<file path="src/rtl/geogenius_pkg.sv">
// Shared definitions for the playback sequencer.
//   estado_t       : FSM state codes, also shown on the debug display
//   *_PADRAO       : default timing constants, in clock cycles
//   N_LEDS         : number of board LEDs
//   largura_timer  : timer width able to hold (largest constant - 1)
package geogenius_pkg;

    typedef enum logic [3:0] {
        INICIAL = 4'd0,
        PREPARA = 4'd1,
        LIGA    = 4'd2,
        DESLIGA = 4'd3,
        FIM     = 4'd4
    } estado_t;

    localparam int T_LIGADO_FACIL_PADRAO   = 1000;
    localparam int T_LIGADO_DIFICIL_PADRAO = 500;
    localparam int T_DESLIGADO_PADRAO      = 250;
    localparam int N_LEDS                  = 8;

    // The timer only ever reaches T-1, so $clog2(T) bits suffice; at
    // least one bit is kept so the counter never collapses to zero width.
    function automatic int largura_timer(input int a, input int b, input int c);
        int m;
        m = a;
        if (b > m) m = b;
        if (c > m) m = c;
        return ($clog2(m) < 1) ? 1 : $clog2(m);
    endfunction

endpackage

</file>
<file path="src/rtl/contador_timer.sv">
// Up-counter used to time the LED on and blank intervals.
//   clock, reset : system clock, asynchronous active-low reset
//   limpar       : synchronous clear (wins over habilitar)
//   habilitar    : count enable
//   valor        : current count
module contador_timer #(
    parameter int W = 4
) (
    input  logic         clock,
    input  logic         reset,
    input  logic         limpar,
    input  logic         habilitar,
    output logic [W-1:0] valor
);

    always_ff @(posedge clock or negedge reset) begin
        if (!reset) begin
            valor <= '0;
        end else if (limpar) begin
            valor <= '0;
        end else if (habilitar) begin
            valor <= valor + 1'b1;
        end
    end

endmodule

</file>
<file path="src/rtl/controle_exibicao.sv">
// Plays the stored colour sequence back on the LEDs before the player's turn.
// Walks the sequence memory from address 0 to the latched round index,
// lighting one LED per entry, then blanking for a fixed gap, and finally
// pulses pronto for one cycle.
//   clock, reset  : system clock, asynchronous active-low reset
//   iniciar       : start playback (sampled in INICIAL only)
//   cancelar      : abort playback, highest priority
//   dificuldade   : on-time select, latched with iniciar
//   rodada        : index of last entry to show, latched with iniciar
//   dado_memoria  : LED index read combinationally at endereco
//   endereco      : sequence memory read address
//   leds          : one-hot LED drive (registered)
//   exibindo      : playback in progress
//   pronto        : one-cycle pulse on normal completion (registered)
//   db_estado     : state code for the debug display
module controle_exibicao
    import geogenius_pkg::*;
#(
    parameter int N_END            = 4,
    parameter int T_LIGADO_FACIL   = T_LIGADO_FACIL_PADRAO,
    parameter int T_LIGADO_DIFICIL = T_LIGADO_DIFICIL_PADRAO,
    parameter int T_DESLIGADO      = T_DESLIGADO_PADRAO
) (
    input  logic              clock,
    input  logic              reset,
    input  logic              iniciar,
    input  logic              cancelar,
    input  logic              dificuldade,
    input  logic [N_END-1:0]  rodada,
    input  logic [2:0]        dado_memoria,
    output logic [N_END-1:0]  endereco,
    output logic [N_LEDS-1:0] leds,
    output logic              exibindo,
    output logic              pronto,
    output logic [3:0]        db_estado
);

    localparam int TW = largura_timer(T_LIGADO_FACIL, T_LIGADO_DIFICIL, T_DESLIGADO);
    localparam logic [TW-1:0] FIM_FACIL     = TW'(T_LIGADO_FACIL - 1);
    localparam logic [TW-1:0] FIM_DIFICIL   = TW'(T_LIGADO_DIFICIL - 1);
    localparam logic [TW-1:0] FIM_DESLIGADO = TW'(T_DESLIGADO - 1);

    estado_t           estado, prox_estado;
    logic [N_END-1:0]  ultimo, prox_ultimo, prox_endereco;
    logic              dif_r, prox_dif;
    logic [2:0]        cor_r, prox_cor;
    logic [TW-1:0]     tempo;
    logic              timer_limpar, timer_habilitar;
    logic              fim_ligado, fim_desligado;
    logic [N_LEDS-1:0] prox_leds;
    logic              prox_pronto;

    contador_timer #(.W(TW)) u_timer (
        .clock     (clock),
        .reset     (reset),
        .limpar    (timer_limpar),
        .habilitar (timer_habilitar),
        .valor     (tempo)
    );

    assign fim_ligado    = (tempo == (dif_r ? FIM_DIFICIL : FIM_DESLIGADO_OR_FACIL()));
    assign fim_desligado = (tempo == FIM_DESLIGADO);

    function automatic logic [TW-1:0] FIM_DESLIGADO_OR_FACIL();
        return FIM_FACIL;
    endfunction

    always_comb begin
        prox_estado     = estado;
        prox_endereco   = endereco;
        prox_ultimo     = ultimo;
        prox_dif        = dif_r;
        prox_cor        = cor_r;
        timer_limpar    = 1'b0;
        timer_habilitar = 1'b0;

        if (cancelar) begin
            prox_estado   = INICIAL;
            prox_endereco = '0;
            timer_limpar  = 1'b1;
        end else begin
            case (estado)
                INICIAL: begin
                    timer_limpar = 1'b1;
                    if (iniciar) begin
                        prox_ultimo   = rodada;
                        prox_dif      = dificuldade;
                        prox_endereco = '0;
                        prox_estado   = PREPARA;
                    end
                end
                PREPARA: begin
                    prox_cor     = dado_memoria;
                    timer_limpar = 1'b1;
                    prox_estado  = LIGA;
                end
                LIGA: begin
                    if (fim_ligado) begin
                        timer_limpar = 1'b1;
                        prox_estado  = DESLIGA;
                    end else begin
                        timer_habilitar = 1'b1;
                    end
                end
                DESLIGA: begin
                    if (fim_desligado) begin
                        timer_limpar = 1'b1;
                        // Compare before incrementing so a full-range
                        // round never wraps the address.
                        if (endereco == ultimo) begin
                            prox_estado = FIM;
                        end else begin
                            prox_endereco = endereco + 1'b1;
                            prox_estado   = PREPARA;
                        end
                    end else begin
                        timer_habilitar = 1'b1;
                    end
                end
                FIM:     prox_estado = INICIAL;
                default: prox_estado = INICIAL;
            endcase
        end

        // Outputs are decoded from the next state so the registered
        // versions line up with the state they belong to.
        prox_leds = '0;
        if (prox_estado == LIGA) begin
            prox_leds[prox_cor] = 1'b1;
        end
        prox_pronto = (prox_estado == FIM);
    end

    always_ff @(posedge clock or negedge reset) begin
        if (!reset) begin
            estado   <= INICIAL;
            endereco <= '0;
            ultimo   <= '0;
            dif_r    <= 1'b0;
            cor_r    <= '0;
            leds     <= '0;
            pronto   <= 1'b0;
        end else begin
            estado   <= prox_estado;
            endereco <= prox_endereco;
            ultimo   <= prox_ultimo;
            dif_r    <= prox_dif;
            cor_r    <= prox_cor;
            leds     <= prox_leds;
            pronto   <= prox_pronto;
        end
    end

    assign exibindo  = (estado == PREPARA) || (estado == LIGA) || (estado == DESLIGA);
    assign db_estado = estado;

endmodule

</file>
<file path="config.mk">
export PLATFORM = ihp-sg13g2
export DESIGN_NAME = controle_exibicao
export DESIGN_NICKNAME = d
export VERILOG_FILES = /design/src/rtl/geogenius_pkg.sv /design/src/rtl/contador_timer.sv /design/src/rtl/controle_exibicao.sv
export SDC_FILE = /design/constraint.sdc
export NUM_CORES = 1
export LEC_CHECK = 0
export BUFFER_PORTS_ARGS = -buffer_cell sg13g2_buf_2
export CAP_MARGIN = 20
export CORE_MARGIN = 17
export CORE_UTILIZATION = 45
export DETAILED_ROUTE_END_ITERATION = 12
export PLACE_DENSITY = 0.68
export SETUP_SLACK_MARGIN = 0.3
export SYNTH_ARGS = -nofsm -noshare
export SYNTH_HDL_FRONTEND = slang
export SYNTH_SLANG_ARGS = --single-unit
</file>
<file path="constraint.sdc">
create_clock -name clock -period 3.2 [get_ports clock]
set_input_delay 0.16 -clock clock [delete_from_list [all_inputs] [get_ports clock]]
set_output_delay 0.16 -clock clock [all_outputs]
set_load 0.05 [all_outputs]
</file>
Word-level counts from Yosys, hierarchy flattened. Index checks and enable logic that the tools add are counted.

RAM bits: 0. Memory bits (read-only): 0. Flip-flop bits (word level): 35. Logic and storage cells: 60. Memories: 0. Bits in latches: 0.

Divide/modulo/power cells: 0. Bitwise gates (word level): 1. Shift-type cells: 0. Multipliers: 0. Add/sub/neg operators: 2. Multiplexer cells: 27. Eq/ne operators: 11. Magnitude comparators: 2. Reductions and logical operators: 9.

Operator list (number): 4-bit two-way mux (8); 10-bit two-way mux (3); 4-bit one-hot mux with 4 select lines (1); 4-bit by 2-bit == test with 1-bit output, second input constant (3); 10-bit by 1-bit adder with 10-bit output, second input constant (1); 10-bit == test (1); 10-bit by 8-bit == test with 1-bit output, second input constant (1); 3-bit two-way mux (3); 3-bit != test, second input constant (3); 8-bit two-way mux (1); 4-bit one-hot mux with 2 select lines (1); 1-bit two-way mux (7); 4-bit by 1-bit adder with 4-bit output, second input constant (1); 4-bit by 1-bit == test with 1-bit output, second input constant (1); 4-bit by 3-bit == test with 1-bit output, second input constant (1); 4-bit == test (1); 4-bit zero test (1); 3-bit by 4-bit < comparator with 1-bit output, second input constant (1); 4-bit AND reduction (1); 1-bit demux with 3-bit select (1); 3-bit by 1-bit greater-or-equal comparator with 1-bit output, second input constant (1); 1-bit one-hot mux with 3 select lines (1); 3-bit AND reduction (1); 3-bit nonzero test (1); 6 further kinds (7).

Logic depth before layout (Yosys ltp).
Depth in word-level cells: 8. Gate-level depth with buffers: 6. Depth with buffers taken out: 6.

Modules after synthesis. From an unflattened synthesis, not the netlist that was laid out.

Cells, all modules: 172. Area total of the unflattened synthesis: 3059.0 um^2.

By module, submodules not included: controle_exibicao (area an instance 2144.5 um^2, cells each 122, instances 1); contador_timer (area an instance 914.5 um^2, cells each 50, instances 1).

Least setup slack after synthesis. Ideal clock, no wire load.

Path type: reg2reg. Start: register endereco[0]. End: register leds[1]. Path slack: 1.960 ns. Data arrival time: 1.100 ns. Path buffers: 0. Required time: 3.060 ns. Stages on the path, launching flop included: 6. Clock period less this slack: 1.240 ns. Cell sequence: dfrbpq_1 -> xnor2_1 -> nand4_1 -> nor3_2 -> o21ai_1 -> nor4_1.

Cells in the longest elaborated chain, start to end: 7.

Ends and longest elaborated chain: from (decl) (line controle_exibicao.sv:31) `output logic [N_END-1:0] endereco,`; from (signal assigned) (line controle_exibicao.sv:145) `endereco <= prox_endereco;`; 4-bit == test (line controle_exibicao.sv:110) `if (endereco == ultimo) begin`; 3-bit two-way mux (line controle_exibicao.sv:110); 4-bit two-way mux (line controle_exibicao.sv:106) `if (fim_desligado) begin`; 4-bit one-hot mux with 4 select lines (line controle_exibicao.sv:82) `case (estado)`; 4-bit two-way mux (line controle_exibicao.sv:77) `if (cancelar) begin`; 4-bit by 2-bit == test with 1-bit output (line controle_exibicao.sv:128) `if (prox_estado == LIGA) begin`; 8-bit two-way mux (line controle_exibicao.sv:128); named net prox_leds[1] (line controle_exibicao.sv:50) `logic [N_LEDS-1:0] prox_leds;`; to (signal assigned) (line controle_exibicao.sv:149) `leds <= prox_leds;`; to (decl) (line controle_exibicao.sv:32) `output logic [N_LEDS-1:0] leds,`.

The timed path passes the listed nets, and every way through them passes these cells. A chain may end at the register's enable or synchronous reset.

Worst setup path after layout. Ends and elaborated chain as after synthesis.

==> results.yml <==
critical_path:
  critPathSlowestCell: "nand4_1"
  crit_path_max_incr_delay_ns: 0.30
  reg2reg_depth: 5
  reg2reg_to: "leds[1]"
  reg2reg_slack_ns: 1.90
  startpoint_type: "flip-flop"
  worstSetupStartpoint: "endereco[0]"
  cp.required_ns: 3.28
  r2r_start: "endereco[0]"
  worstSetupPathType: "reg -> reg"
  critPathArrivalTime_ns: 1.38
  worstSetupEndpointType: "flip-flop"
  path_cells: "xnor2_1 -> nand4_1 -> nor3_2 -> o21ai_1 -> nor4_1"
  cp_max_fo: 6
route:
  wirelength_metal2_mm: 2.75
  dr.first_iter.drc_count: 104
  vias: 1237
  wl_metal4_um: 75
  drcViolationCount: 0
  wire_per_inst_um: 23.6
  metal3_length_mm: 2.11
  dr.pass1.iters: 4
  routed_wirelength_mm: 4.94
  ant_nets: 0
  viasPerCell: 5.92
placement:
  hpwl_mm: 3.85
  dp_cells: 193
  gp_congestion: 0.465
  numPortBuffers: 28
synth:
  synth_top_area_cell: "dfrbpq_1"
  avgSynthCellArea_um2: 18.0
  ys_warn_count: 1
  ys_types: 27
  synthCells: 162
  seq_area_frac_synth_pct: 55.6
  synth_top_area_share_pct: 55.6
  ys_top_cells_by_area: "dfrbpq_1 (56%), nor2_1 (6.0%), xnor2_1 (6.0%)"
  synth-seq-cells: 33
  synth_flop_cell: "dfrbpq_1"
  syn_area_um2: 2910
  syn-num-nets: 174
  yosysMostFrequentCell: "dfrbpq_1"
  synth_common_cells: "dfrbpq_1 (33), nor2_1 (24), xnor2_1 (12)"
global_route:
  grt_use_total_pct: 5.70
  first_global_vias: 1266
  antenna_found_initial: 0
  grt_max_degree: 9
  grt_pass1_wl_mm: 8.02
  overflow: 0
cells_and_area:
  finish.utilization_pct: 55.7
  fin_cells: 209
  antenna_cells: 0
  area_delta_synth_final_pct: 15.3
  finalNetCount: 216
  drive_gt1_share_pct: 19.6
clocking:
  cts_tree: "done"
  clock_latency_ns: 0.23
  cts.reportedPaths.clkPinSlew_ns: 0.04
  ctsResizeCount: 0
  h-tree-depth: 3
  ctsHoldBuffers: 0
  clockBufferDepth: 2
  numCtsBuffers: 9
  root_buffer: "buf_4"
  cts.sinks: 33
  cts_setup_buffers: 0
floorplanning:
  die_h_um: 114
  io_pins: 30
  fp.dieW_um: 114
  rows: 20
  die-area_um2: 13100
  nWellTaps: 0
  start_util_pct: 48.3
  fp.coreArea_um2: 6020
pwr:
  p_int_w: 0.000738
  powerDensity_nw_per_um2: 270
  power.total_w: 0.000905
  ir_drop_uv: 2730
  static-leakage-power_nw: 180
  p_clk_share_pct: 23.5
  switchingPower_w: 0.000166
  pwr-share-seq_pct: 67.0
  swShare_pct: 18.4
  power_frac_comb_pct: 9.5
sta:
  grt_setup_unrepaired: "false"
  final.period_utilization_pct: 40.6
  finClkSkew_ns: 0.00689
  tightest_slew_ns: 0.327
  fmax_mhz: 770
  final-max-slew-violation-count: 0
  finalSetupViolations: 0
  hold_violations: 0
  max_slew_margin_pct: 87.0
  tns_ns: 0
  layout_min_cycle_time_ns: 1.30
  drv_fanout: 0
run:
  maxCapViolCount: 0
outcome:
  status: "complete, no violations"
hold_path:
  hold_path.class: "in -> reg"
  worstHoldEndpoint: "db_estado[0]"
  hp-start: "cancelar"
  holdPathStages: 2
stage by stage:
step / hold WS, ns / setup WS, ns / instance area (um2)
5_1_grt: 0.0847 / 1.71 / 3350
4_1_cts: 0.0958 / 1.93 / 3350
2_1_floorplan: 0.213 / 1.96 / 2910
3_5_place_dp: 0.319 / 1.93 / 3180
6_report: 0.104 / 1.90 / 3350
3_3_place_gp: 0.317 / 1.96 / 3180
power by group through the flow:
stage	clock [W]	combinational (W)	sequential (W)
3_3_place_gp	0	0.0000843	0.000612
3_5_place_dp	0	0.0000860	0.000613
6_report	0.000213	0.0000861	0.000606
4_1_cts	0.000218	0.0000866	0.000606
5_1_grt	0.000238	0.0000937	0.000608
2_1_floorplan	0	0.0000514	0.000618
per-layer routing:
layer | global-route usage [%] | vias to the layer above | share of wire [%]
Metal2 | 15.3 | 552 | 56
Metal1 | - | 669 | -
Metal4 | 0 | 0 | 1.5
Metal3 | 8.36 | 16 | 43
Metal5 | 0 | - | 0
cell families (layout without fill, tap and decap cells):
group | Yosys count | count (layout) | synth area share [%]
flip-flops | 33 | 33 | 55.6
multiplexers | 8 | 8 | 4.99
buffers and inverters | 15 | 62 | 3.06
AND/OR/NAND/NOR | 76 | 76 | 23.8
XOR/XNOR | 14 | 14 | 6.99
other | 1 | 1 | 0.250
AO/OA/AOI/OAI | 15 | 15 | 5.30
flip-flops by register name, indices dropped and copies added (netlist names):
signal	count
cor_r	3
db_estado	3
dif_r	1
endereco	4
leds	8
u_timer.valor	10
ultimo	4
critical path: cells and delay by family, from the launching register on:
family,cells,cell delay [ns]
xor+xnor,1,0.12
compound gates,1,0.15
simple gates,3,0.63
flops,1,0.25
worst max path at each step:
stage / endpoint / slack (ns) / cells past startpoint
2_1_floorplan: leds[1] / 1.96 / 5
3_3_place_gp: leds[0] / 1.96 / 6
3_5_place_dp: leds[2] / 1.93 / 6
4_1_cts: leds[1] / 1.93 / 5
5_1_grt: leds[1] / 1.71 / 5
6_report: leds[1] / 1.90 / 5
area by class of cell:
type                       instances  area (um2)
tie                                1        7.26
clock buffer                       9         131
inverter                          12        67.1
sequential                        33        1620
multi-input combinational        113        1200
fill                             342        2670
timing repair buffer              34         298
clock inverter                     7        38.1
cell usage in the layout, fill, tap and decap left out:
cell and n:
inv_1 18, buf_4 9, tielo 1, buf_1 6
nor2_1 24, a21oi_1 4, nand4_1 6, mux2_1 8
and4_1 2, inv_2 1, and3_1 3, o21ai_1 5
nand3_1 7, xnor2_1 12, nor2b_1 2, nand2_1 8
a22oi_1 3, nor4_1 9, buf_2 28, nor3_2 1
a21oi_2 1, dfrbpq_1 33, xor2_1 2, nor3_1 3
nor2_2 1, a21o_1 2, nand3b_1 1, nand2b_1 4
and2_1 5
Power figures use the tool's default switching activity.
